[src/rtl/demux_sched_pkg.sv]
// demux_sched shared types and sizes.
// Optional per-destination beat statistics: DEMUX_SCHED_STATS_EN.
package demux_sched_pkg;

    localparam int REQ_N  = 4;
    localparam int DATA_W = 4;
    localparam int SEL_W  = 2;
    localparam int CNT_W  = 4;

    typedef enum logic {
        IDLE  = 1'b0,
        GRANT = 1'b1
    } state_e;

endpackage

[src/rtl/demux_sched_rr_pick.sv]
// Combinational 4-way round-robin pick.
// Search order: start, start+1, start+2, start+3 (mod 4).
module rr_pick
    import demux_sched_pkg::*;
(
    input  logic [REQ_N-1:0] req_i,
    input  logic [SEL_W-1:0] start_i,
    output logic [REQ_N-1:0] gnt_o,
    output logic             valid_o
);

    logic [SEL_W-1:0] idx;

    // First set request in rotated order wins
    always_comb begin
        gnt_o   = '0;
        valid_o = 1'b0;
        idx     = '0;
        for (int k = 0; k < REQ_N; k++) begin
            idx = start_i + SEL_W'(k);
            if (!valid_o && req_i[idx]) begin
                gnt_o[idx] = 1'b1;
                valid_o    = 1'b1;
            end
        end
    end

endmodule

[src/rtl/demux_sched.sv]
// Round-robin burst scheduler feeding a 1-to-4 demultiplexer.
// Define DEMUX_SCHED_STATS_EN to add per-destination beat counters.
module demux_sched
    import demux_sched_pkg::*;
#(
    parameter int MAX_BURST = 4,
    parameter int STALL_MAX = 8
) (
    input  logic                    clk,
    input  logic                    rst_n,
    input  logic [REQ_N-1:0]        req,
    input  logic [REQ_N*DATA_W-1:0] req_data,
    input  logic [REQ_N*SEL_W-1:0]  req_dest,
    input  logic [REQ_N-1:0]        dst_ready,
`ifdef DEMUX_SCHED_STATS_EN
    input  logic                    stat_clr,
    output logic [31:0]             stat_beats,
`endif
    output logic [REQ_N-1:0]        gnt,
    output logic [DATA_W-1:0]       dmx_data,
    output logic [SEL_W-1:0]        dmx_sel,
    output logic                    dmx_valid,
    output logic                    busy
);

    state_e            state_q;
    logic [REQ_N-1:0]  gnt_q;
    logic [DATA_W-1:0] dmx_data_q;
    logic [SEL_W-1:0]  dmx_sel_q;
    logic              dmx_valid_q;
    logic [SEL_W-1:0]  last_q;
    logic [CNT_W-1:0]  burst_q;
    logic [CNT_W-1:0]  stall_q;

    logic [SEL_W-1:0]  own;
    logic [SEL_W-1:0]  dest;
    logic [DATA_W-1:0] own_data;
    logic              beat;
    logic              stall;
    logic              drop;
    logic              rel;
    logic [SEL_W-1:0]  start;
    logic [REQ_N-1:0]  pick_gnt;
    logic              pick_v;

    // Owner index from the one-hot grant
    always_comb begin
        own = '0;
        unique case (1'b1)
            gnt_q[0]: own = 2'd0;
            gnt_q[1]: own = 2'd1;
            gnt_q[2]: own = 2'd2;
            gnt_q[3]: own = 2'd3;
            default:  own = 2'd0;
        endcase
    end

    assign dest     = req_dest[own*SEL_W +: SEL_W];
    assign own_data = req_data[own*DATA_W +: DATA_W];

    // Classify the current GRANT cycle and decide on release
    always_comb begin
        beat  = (state_q == GRANT) && req[own] && dst_ready[dest];
        stall = (state_q == GRANT) && req[own] && !dst_ready[dest];
        drop  = (state_q == GRANT) && !req[own];
        rel   = drop
              || (beat  && burst_q == CNT_W'(MAX_BURST - 1))
              || (stall && stall_q == CNT_W'(STALL_MAX - 1));
        start = (state_q == GRANT) ? own + 2'd1 : last_q + 2'd1;
    end

    rr_pick u_pick (
        .req_i   (req),
        .start_i (start),
        .gnt_o   (pick_gnt),
        .valid_o (pick_v)
    );

    // Scheduler FSM with registered grant and demux outputs
    always_ff @(posedge clk or negedge rst_n) begin
        if (!rst_n) begin
            state_q     <= IDLE;
            gnt_q       <= '0;
            dmx_data_q  <= '0;
            dmx_sel_q   <= '0;
            dmx_valid_q <= 1'b0;
            last_q      <= 2'd3;
            burst_q     <= '0;
            stall_q     <= '0;
        end else begin
            case (state_q)
                IDLE: begin
                    dmx_valid_q <= 1'b0;
                    if (pick_v) begin
                        gnt_q   <= pick_gnt;
                        burst_q <= '0;
                        stall_q <= '0;
                        state_q <= GRANT;
                    end
                end
                GRANT: begin
                    if (beat) begin
                        dmx_data_q  <= own_data;
                        dmx_sel_q   <= dest;
                        dmx_valid_q <= 1'b1;
                        burst_q     <= burst_q + 1'b1;
                        stall_q     <= '0;
                    end else begin
                        dmx_valid_q <= 1'b0;
                        if (stall) stall_q <= stall_q + 1'b1;
                    end
                    if (rel) begin
                        last_q  <= own;
                        burst_q <= '0;
                        stall_q <= '0;
                        if (pick_v) begin
                            gnt_q <= pick_gnt;
                        end else begin
                            gnt_q   <= '0;
                            state_q <= IDLE;
                        end
                    end
                end
                default: state_q <= IDLE;
            endcase
        end
    end

    assign gnt       = gnt_q;
    assign dmx_data  = dmx_data_q;
    assign dmx_sel   = dmx_sel_q;
    assign dmx_valid = dmx_valid_q;
    assign busy      = (state_q == GRANT);

`ifdef DEMUX_SCHED_STATS_EN
    logic [7:0] stat_q [REQ_N];

    // Saturating per-destination beat counters, clear beats increment
    always_ff @(posedge clk or negedge rst_n) begin
        if (!rst_n) begin
            for (int k = 0; k < REQ_N; k++) stat_q[k] <= '0;
        end else begin
            for (int k = 0; k < REQ_N; k++) begin
                if (stat_clr) begin
                    stat_q[k] <= '0;
                end else if (beat && dest == SEL_W'(k)
                             && stat_q[k] != 8'hFF) begin
                    stat_q[k] <= stat_q[k] + 8'd1;
                end
            end
        end
    end

    assign stat_beats = {stat_q[3], stat_q[2], stat_q[1], stat_q[0]};
`endif

endmodule

[config.mk]
export PLATFORM = asap7
export DESIGN_NAME = demux_sched
export DESIGN_NICKNAME = d
export VERILOG_FILES = /design/src/rtl/demux_sched_pkg.sv /design/src/rtl/demux_sched_rr_pick.sv /design/src/rtl/demux_sched.sv
export SDC_FILE = /design/constraint.sdc
export NUM_CORES = 1
export LEC_CHECK = 0
export BUFFER_PORTS_ARGS = -buffer_cell BUFx2_ASAP7_75t_R
export CORE_MARGIN = 1
export CORE_UTILIZATION = 55
export CORNER = BC
export DETAILED_ROUTE_END_ITERATION = 12
export GPL_ROUTABILITY_DRIVEN = 1
export PLACE_DENSITY = 0.86
export REMOVE_ABC_BUFFERS = 1
export SYNTH_ARGS = -nofsm -noshare
export SYNTH_HDL_FRONTEND = slang
export SYNTH_SLANG_ARGS = --single-unit
[constraint.sdc]
# times in ps, capacitances in fF
create_clock -name clk -period 520 [get_ports clk]
set_input_delay 52 -clock clk [delete_from_list [all_inputs] [get_ports clk]]
set_output_delay 52 -clock clk [all_outputs]
set_load 10 [all_outputs]
==> out/qor.yml, run 1 <==
drtIter0Drc: 61
cp_max_fo: 22
cts.repair.resized: 0
synthFlopType: "DFFASRHQNx1"
syn2layout_area_growth_pct: 16.0
whs_ps: 22.0
wl_um: 523
grt_overflow_total: 0
final_util_pct: 65.5
insertion_delay_ps: 35
track_usage_pct: 7.83
period_share_pct: 63.8
synth_xor_area_share_pct: 1.14
synthDominantCellAreaShare_pct: 29.8
cts_made_buffers: 3
grt_pass1_wl_um: 877
synthCells: 212
max_slew_margin_pct: 54.5
post-cts-setup-buffers: 0
period_needed_ps: 332
ir_drop_mv: 3.11
fmax_mhz: 3010
rsz0062_at_grt: "false"
drc: 0
drive_gt1_share_pct: 40.1
slowest_stage: "DFFASRHQNx1"
cts_hold_buf: 0
crit_path_start_kind: "flip-flop"
skew_ps: 3.27
synth_warnings: 1
hpwl_um: 426
die_area_um2: 83.5
start_util_pct: 56.4
tightest_slew_ps: 145
clkSinkCount: 22
diodes: 0
ys_async_sr_fraction_pct: 100
core_area_um2: 49.7
firstDrtPassIters: 3
hp-class: "primary input to asynchronous set/reset pin"
arrival_ps: 357
synthAdderAreaFrac_pct: 0
yosysTopAreaCell: "DFFASRHQNx1"
fin_nets: 304
cp_top_family: "compound AO/OA/AOI/OAI gates"
synth.top_cells.by_area: "DFFASRHQNx1, AO21x1, NAND2x1"
cts_root_buf: "BUFx2"
wl_per_cell_um: 1.63
via_per_inst: 6.66
ys_types: 39
syn_area_um2: 28.0
multi_input_area_um2: 16.9
nFillCells: 299
drv_slew: 0
dieWidth_um: 9.14
htreeDepth: 1
clkTransAtPathRegs_ps: 27
clk_path_buf_depth: 2
setup_viol: 0
rows: 26
grt_pass1_vias: 2062
crit_type: "flip-flop to flip-flop"
crit_chain: "NAND2x2 > OAI22x1 > AOI221x1 > AO221x2 > AO21x1 > NAND3x2 > AO21x2"
io_pins: 46
synth_seq_cells: 22
drv_cap: 0
hold_viol: 0
crit_buf_inv: 0
cts_tree: "built"
synth_compound_area_share_pct: 36.1
regArea_um2: 8.34
gp_congestion: 0.531
p_per_area_nw_per_um2: 16300
tns_ps: 0
dpl.cell_count: 317
status: "finished, final reports clean"
p_leak_nw: 16.0
ant_nets: 0
synth_simple_gate_area_share_pct: 23.0
port_buffers: 45
die-height_um: 9.14
synth_comb_area_leader: "compound AO/OA/AOI/OAI gates"
crit_path_max_incr_delay_ps: 100
synth.yosys.seq_area_share_pct: 29.8
avgSynthCellArea_um2: 0.132
grt_max_degree: 23
required_ps: 546
cp-end-kind: "flip-flop"
final_cells: 321
vias: 2139
-- worst paths after layout --
kind | start | end | slack [ps] | depth (start not counted)
max | gnt[1] | gnt[1] | 188 | 7
min | rst_n | dmx_sel[0] | 22 | 1
max reg2reg | gnt[1] | gnt[1] | 188 | 7
min reg2reg | stall_q[3] | stall_q[3] | 37 | 1
max in group asynchronous | rst_n | last_q[0] | 459 | 1
min in group clk | stall_q[3] | stall_q[3] | 37 | 1
-- cell type report --
class | instances | share of cell area (%)
clock buffer | 4 | 1.21
inverter | 26 | 3.54
multi-input combinational | 150 | 51.9
sequential | 22 | 25.7
tap | 52 | 4.66
tie | 22 | 2.96
timing repair buffer | 45 | 10.1
-- cells in the final DEF, fill, tap and decap left out, drive strengths merged, types with 2 or more instances in the layout --
cell	count
BUF	49
INV	26
AO21	26
DFFASRHQN	22
TIEHI	22
NAND2	17
AND3	14
AND2	10
OA21	10
AO221	10
AOI21	8
AND4	7
OAI21	6
NOR2	6
OR2	6
AOI211	4
OA211	4
AO211	4
OR3	4
AOI221	3
OAI22	2
OR4	2
AO22	2
-- synth_stat cells (2+ instances only) --
cell type / n
NOR2x1: 6
AND3x1: 14
OAI21x1: 6
AO221x1: 4
AO22x2: 2
BUFx2: 3
OA21x2: 10
AO211x2: 4
DFFASRHQNx1: 22
AOI221x1: 3
AND2x2: 10
AOI21x1: 8
OR4x1: 2
INVx1: 25
AO221x2: 6
AO21x2: 2
OR3x1: 2
OA211x2: 4
AND4x1: 2
AND4x2: 5
AO21x1: 24
OR2x2: 5
OR3x2: 2
AOI211x1: 4
NAND2x1: 15
BUFx6f: 7
NAND2x2: 2
OAI22x1: 2
-- layer usage --
layer / GRT usage (%) / routed length [um] / up-vias
M2: 17.1 / 194 / 1148
M6: 0 / 0 / 0
M4: 2.20 / 56 / 22
M1: - / - / 852
M5: 2.80 / 21 / 0
M3: 15.8 / 251 / 117
M7: 0 / 0 / -
-- through the flow --
| stage | area, um2 | setup WS (ps) | power, mW |
|---|---|---|---|
| 2_1_floorplan | 27.3 | 212 | 0.443 |
| 3_3_place_gp | 32.1 | 199 | 0.491 |
| 3_5_place_dp | 32.1 | 196 | 0.496 |
| 4_1_cts | 32.5 | 194 | 0.530 |
| 5_1_grt | 32.5 | 179 | 0.549 |
| 6_report | 32.5 | 188 | 0.529 |
-- state kept, by name, indices dropped and copies added (netlist names) --
name	cells
last_q	2
burst_q	4
gnt	4
stall_q	4
dmx_data	4
busy	1
dmx_sel	2
dmx_valid	1
-- kinds of logic after synthesis --
kind of cell              count (synthesis)
other                                     1
DFF                                      22
buffers and inverters                    39
and+or+nand+nor                          67
AOI/OAI and AO/OA                        81
xor gates and xnor gates                  2
-- power breakdown --
group	total [mW]	switching (mW)	internal, mW	leakage (nW)
logic	0.368	0.204	0.164	13.3
clock network	0.0356	0.0191	0.0165	0.283
registers	0.125	0.0337	0.0915	2.46
(Power assumes the default switching activity.)
==> inputs of run 2 (changes only) <==
Settings changed: ABC_AREA from default to 1, CORE_UTILIZATION 55 to 52, PLACE_DENSITY 0.86 to 0.84.
Clock period 520 ps to 280 ps, I/O delays scaled along.
==> run 2 against run 1 <==
First-iteration DRC count decreased by 57%. Synthesized cell count increased by 37%. Count of clock-buffer cells in the layout decreased by 1. Clock skew decreased by 0.18 ps. Sequential share of layout area decreased by 5.3 points. Combinational power increased to 3.6 times the previous value.
==> out/qor.yml, run 2 <==
wl_per_cell_um: 1.50
cp-end-kind: "flip-flop"
arrival_ps: 293
fin_nets: 407
grt_overflow_total: 0
max_slew_margin_pct: 77.0
grt_pass1_wl_mm: 1.12
insertion_delay_ps: 36
crit_buf_inv: 2
clkTransAtPathRegs_ps: 29
post-cts-setup-buffers: 0
die-height_um: 10.1
slowest_stage: "DFFASRHQNx1"
diodes: 0
setup_viol: 0
p_per_area_nw_per_um2: 38700
period_needed_ps: 270
drv_slew: 0
synthFlopType: "DFFASRHQNx1"
port_buffers: 45
ant_nets: 0
crit_top_cell: "NAND2x1"
grt_max_degree: 23
use_m3_pct: 18.5
whs_ps: 8.06
io_pins: 46
period_share_pct: 96.5
firstDrtPassIters: 5
htreeDepth: 1
rows: 29
clkSinkCount: 22
status: "finished, final reports clean"
dieWidth_um: 10.1
synth_common_cells: "INVx1, OAI21x1, NAND2x1"
synthCells: 291
power.total_mw: 1.59
place_area_um2: 40.5
crit_type: "flip-flop to flip-flop"
core_area_um2: 62.6
synth.yosys.seq_area_share_pct: 24.7
crit_path_max_incr_delay_ps: 56
avgSynthCellArea_um2: 0.116
gp_congestion: 0.540
rsz0062_at_grt: "false"
cts_tree: "built"
final_cell_area_um2: 41.0
dp_slack_ps: 9.50
skew_ps: 3.09
yosysMostFrequentCell: "INVx1"
drtIter0Drc: 26
cts_made_buffers: 3
crit_path_start_kind: "flip-flop"
nFillCells: 346
hpwl_um: 557
syn2layout_area_growth_pct: 21.6
wl_um: 643
synthDominantCellAreaShare_pct: 24.7
dpl.cell_count: 425
final_cells: 430
route.m4.wl_um: 72
grt_pass1_vias: 2588
die_area_um2: 101
required_ps: 303
fmax_mhz: 3700
cp_top_family: "simple AND/OR/NAND/NOR gates"
drv_cap: 0
grt_most_used_layer: "M3"
ys_async_sr_fraction_pct: 100
vias: 2575
cts_root_buf: "BUFx2"
m4_usage_pct: 1.78
hp-class: "primary input to asynchronous set/reset pin"
wl_m3_um: 338
ys_types: 25
syn_area_um2: 33.8
tightest_slew_ps: 73.7
synth_warnings: 1
final_cell_mix: "INVx1, BUFx2, OAI21x1"
grt_util_m2_pct: 17.9
via_per_inst: 5.99
yosysTopAreaCell: "DFFASRHQNx1"
ir_drop_mv: 8.59
start_util_pct: 53.9
crit_chain: "BUFx3 > AND2x2 > NAND2x1 > AO21x1 > NAND2x1 > NAND2x1 > INVx1 > OAI21x1 > NOR2x1 > NOR3x1 > NAND2x2 > OAI21x1"
clk_path_buf_depth: 2
track_usage_pct: 8.35
wl_m2_um: 217
synth.top_cells.by_area: "DFFASRHQNx1, OAI21x1, NAND2x1"
drive_gt1_share_pct: 28.8
p_leak_nw: 21.8
hold_viol: 0
cp_max_fo: 9
synth_seq_cells: 22
drc: 0
worst_slack_ps: 9.86
## run 2: cell count changes in the layout (fill, tap and decap cells not counted), sizes merged, moves of 9 or more
| cell | change |
|---|---|
| AO21 | -17 |
| AND3 | -9 |
| NOR2 | +32 |
| INV | +27 |
| OAI21 | +40 |
| AO221 | -10 |
| BUF | +18 |
| AOI21 | +11 |
| NAND2 | +25 |
## run 2: final cells by class
class                   instances  area, um2  area share (%)
inverters                      52       2.33            5.69
tie cells                      22      0.962            2.35
well taps                      58       1.69            4.12
clock buffers                   3      0.219           0.533
repair buffers                 64       5.07            12.4
flip-flops and latches         22       8.34            20.3
clock inverters                 1     0.0729           0.178
multi-input cells             208       22.3            54.4
## run 2: layer usage
metal | share of wire (%) | up-vias
M7 | 0 | -
M6 | 0 | 0
M5 | 2.3 | 0
M4 | 11 | 16
M3 | 53 | 132
M2 | 34 | 1358
M1 | - | 1069
## run 2: worst reg2reg max path, stage delays in order, from the launching register on
cell and delay (ps):
DFFASRHQNx1 56, BUFx3 27, AND2x2 25, NAND2x1 10, AO21x1 15, NAND2x1 13, NAND2x1 19, INVx1 11
OAI21x1 12, NOR2x1 13, NOR3x1 27, NAND2x2 18, OAI21x1 12
## run 2: cells by family (layout without fill, tap and decap cells)
group,count (synthesis),in the layout,synth area share (%)
simple gates,114,114,34.0
compound gates,89,89,29.6
buf+inv,60,120,9.16
flops,22,22,24.7
xor+xnor,5,5,2.38
other cells,1,22,0.130
## run 2: repair_timing
action,in CTS,in global routing
setup endpoints to repair,0,4
gates resized for setup,0,4
hold endpoints to repair,18,0
hold buffers,1,0
## run 2: path summary, 6_finish.rpt
| kind | cells after the start | slack, ps | start | to |
|---|---|---|---|---|
| setup reg to reg | 12 | 10 | gnt[1] | burst_q[2] |
| setup / recovery | 12 | 10 | gnt[1] | burst_q[2] |
| hold reg to reg | 1 | 40 | last_q[1] | last_q[1] |
| min in group clk | 4 | 29 | req_data[1] | dmx_data[1] |
| hold / removal | 2 | 8 | rst_n | dmx_data[0] |
| max in group asynchronous | 2 | 232 | rst_n | last_q[0] |
## run 2: power by group
group / switching, mW / total [mW] / leakage [nW] / internal [mW]
sequential: 0.0396 / 0.209 / 2.42 / 0.170
clock: 0.0383 / 0.0551 / 0.179 / 0.0167
combinational: 0.853 / 1.32 / 19.2 / 0.469
total: 0.930 / 1.59 / 21.8 / 0.656
## run 2: metrics by stage
| stage | utilization, % | setup TNS, ps |
|---|---|---|
| after floorplan | - | -1293 |
| after global placement | 64.8 | 0 |
| after detailed placement | 64.8 | 0 |
| after CTS | 65.4 | 0 |
| after global routing | 65.6 | 0 |
| final | 65.6 | 0 |
==> inputs of run 3 (changes only) <==
Settings changed: CORE_ASPECT_RATIO from default to 0.7, GPL_TIMING_DRIVEN from default to 0, TNS_END_PERCENT from default to 1.
==> run 3 against run 2 <==
Combinational power rose by 11%. Critical endpoint is now gnt[0]. Setup slack got worse by 4.0 ps. Hold slack improved by 0.55 ps. Largest power group unchanged. Critical path type unchanged.
==> out/qor.yml, run 3 (synthesized netlist as in run 2, its figures left out) <==
die_area_um2: 102
core_area_um2: 61.9
grt_pass1_wl_mm: 1.10
cts_root_buf: "BUFx2"
wl_m2_um: 272
cts_tree: "built"
skew_ps: 3.26
diodes: 0
port_buffers: 45
top_layer: "M5"
syn2layout_area_growth_pct: 25.5
dp_slack_ps: -119
arrival_ps: 299
die-height_um: 8.74
io_pins: 46
final_util_pct: 68.4
start_util_pct: 54.5
period_share_pct: 97.9
insertion_delay_ps: 35
crit_type: "flip-flop to flip-flop"
clkSinkCount: 22
wl_um: 689
cp-end-kind: "flip-flop"
wl_per_cell_um: 1.58
grt_overflow_total: 0
drc: 0
max_slew_margin_pct: 75.6
via_per_inst: 6.21
dieWidth_um: 11.6
setup_viol: 0
rsz0062_at_grt: "true"
power.total_mw: 1.73
ant_nets: 0
hpwl_um: 522
final_cell_area_um2: 42.4
tns_ps: 0
p_leak_nw: 23.4
grt_max_degree: 23
drtIter0Drc: 42
nFillCells: 320
required_ps: 305
firstDrtPassIters: 2
gp_congestion: 0.502
p_per_area_nw_per_um2: 40800
final_common_cell: "BUFx2"
grt_pass1_vias: 2437
place_area_um2: 38.6
cts_made_buffers: 3
drive_gt1_share_pct: 32.6
vias: 2702
drv_cap: 0
multi_input_area_um2: 22.6
hold_viol: 0
regArea_um2: 8.34
fin_nets: 422
ir_drop_mv: 10.5
route.m4.wl_um: 86
wl_m3_um: 320
rows: 24
cp_max_fo: 8
final_cell_mix: "BUFx2, INVx1, OAI21x1"
fmax_mhz: 3650
htreeDepth: 1
track_usage_pct: 8.08
tightest_slew_ps: 78.0
crit_path_start_kind: "flip-flop"
clk_path_buf_depth: 2
drv_slew: 0
worst_slack_ps: 5.90
hp-class: "primary input to asynchronous set/reset pin"
period_needed_ps: 274
clkTransAtPathRegs_ps: 27
status: "finished, final reports clean"
==> run 3: cell type report <==
type	instances	area share (%)
multi-input cells	208	53.3
flip-flops and latches	22	19.7
clock buffers	4	0.929
inverters	52	5.64
tie cells	22	2.27
repair buffers	79	14.9
well taps	48	3.30
==> run 3: power breakdown <==
part / switching, mW / leakage (nW) / internal, mW
Clock: 0.0347 / 0.283 / 0.0307
Combinational: 0.899 / 20.7 / 0.558
Sequential: 0.0352 / 2.42 / 0.170
Total: 0.969 / 23.4 / 0.759
==> run 3: layer usage <==
metal	vias to the layer above	track usage, %
M3	168	15.9
M4	12	2.51
M2	1424	19.9
M6	0	0
M1	1098	-
M5	0	0.829
M7	-	0
==> run 3: critical path, stage by stage (launching register included) <==
cell         delay, ps
DFFASRHQNx1         47
BUFx3               19
INVx4               10
NOR2x2              19
NOR2x2              18
XNOR2x2             34
NAND2x1             13
OAI21x1             16
INVx1               15
NOR2x2              12
NAND2x2             16
AND2x4              19
OAI21x1              8
NAND2x1             12
==> run 3: timing repair <==
item / CTS / global route
endpoints found under the setup margin: 22 / 14
resized for setup: 7 / 5
pin swaps: 7 / 5
hold buffers: 1 / 0
gates cloned: 0 / 0
hold endpoints to repair: 9 / 0
setup buffers: 14 / 19
==> run 3: worst paths after layout <==
check / startpoint / to / slack (ps) / cells past startpoint
min reg2reg: last_q[1] / last_q[1] / 40 / 1
min in group clk: req_data[1] / dmx_data[1] / 31 / 4
max: busy / gnt[0] / 6 / 13
max in group asynchronous: rst_n / last_q[0] / 230 / 2
min: rst_n / stall_q[0] / 9 / 2
max reg2reg: busy / gnt[0] / 6 / 13
==> run 3: per-stage QoR <==
step,cells,hold slack [ps]
floorplan,304,2.21
global route,435,8.36
CTS,416,9.86
finish,435,8.61
detailed placement,397,39.8
global placement,397,39.5
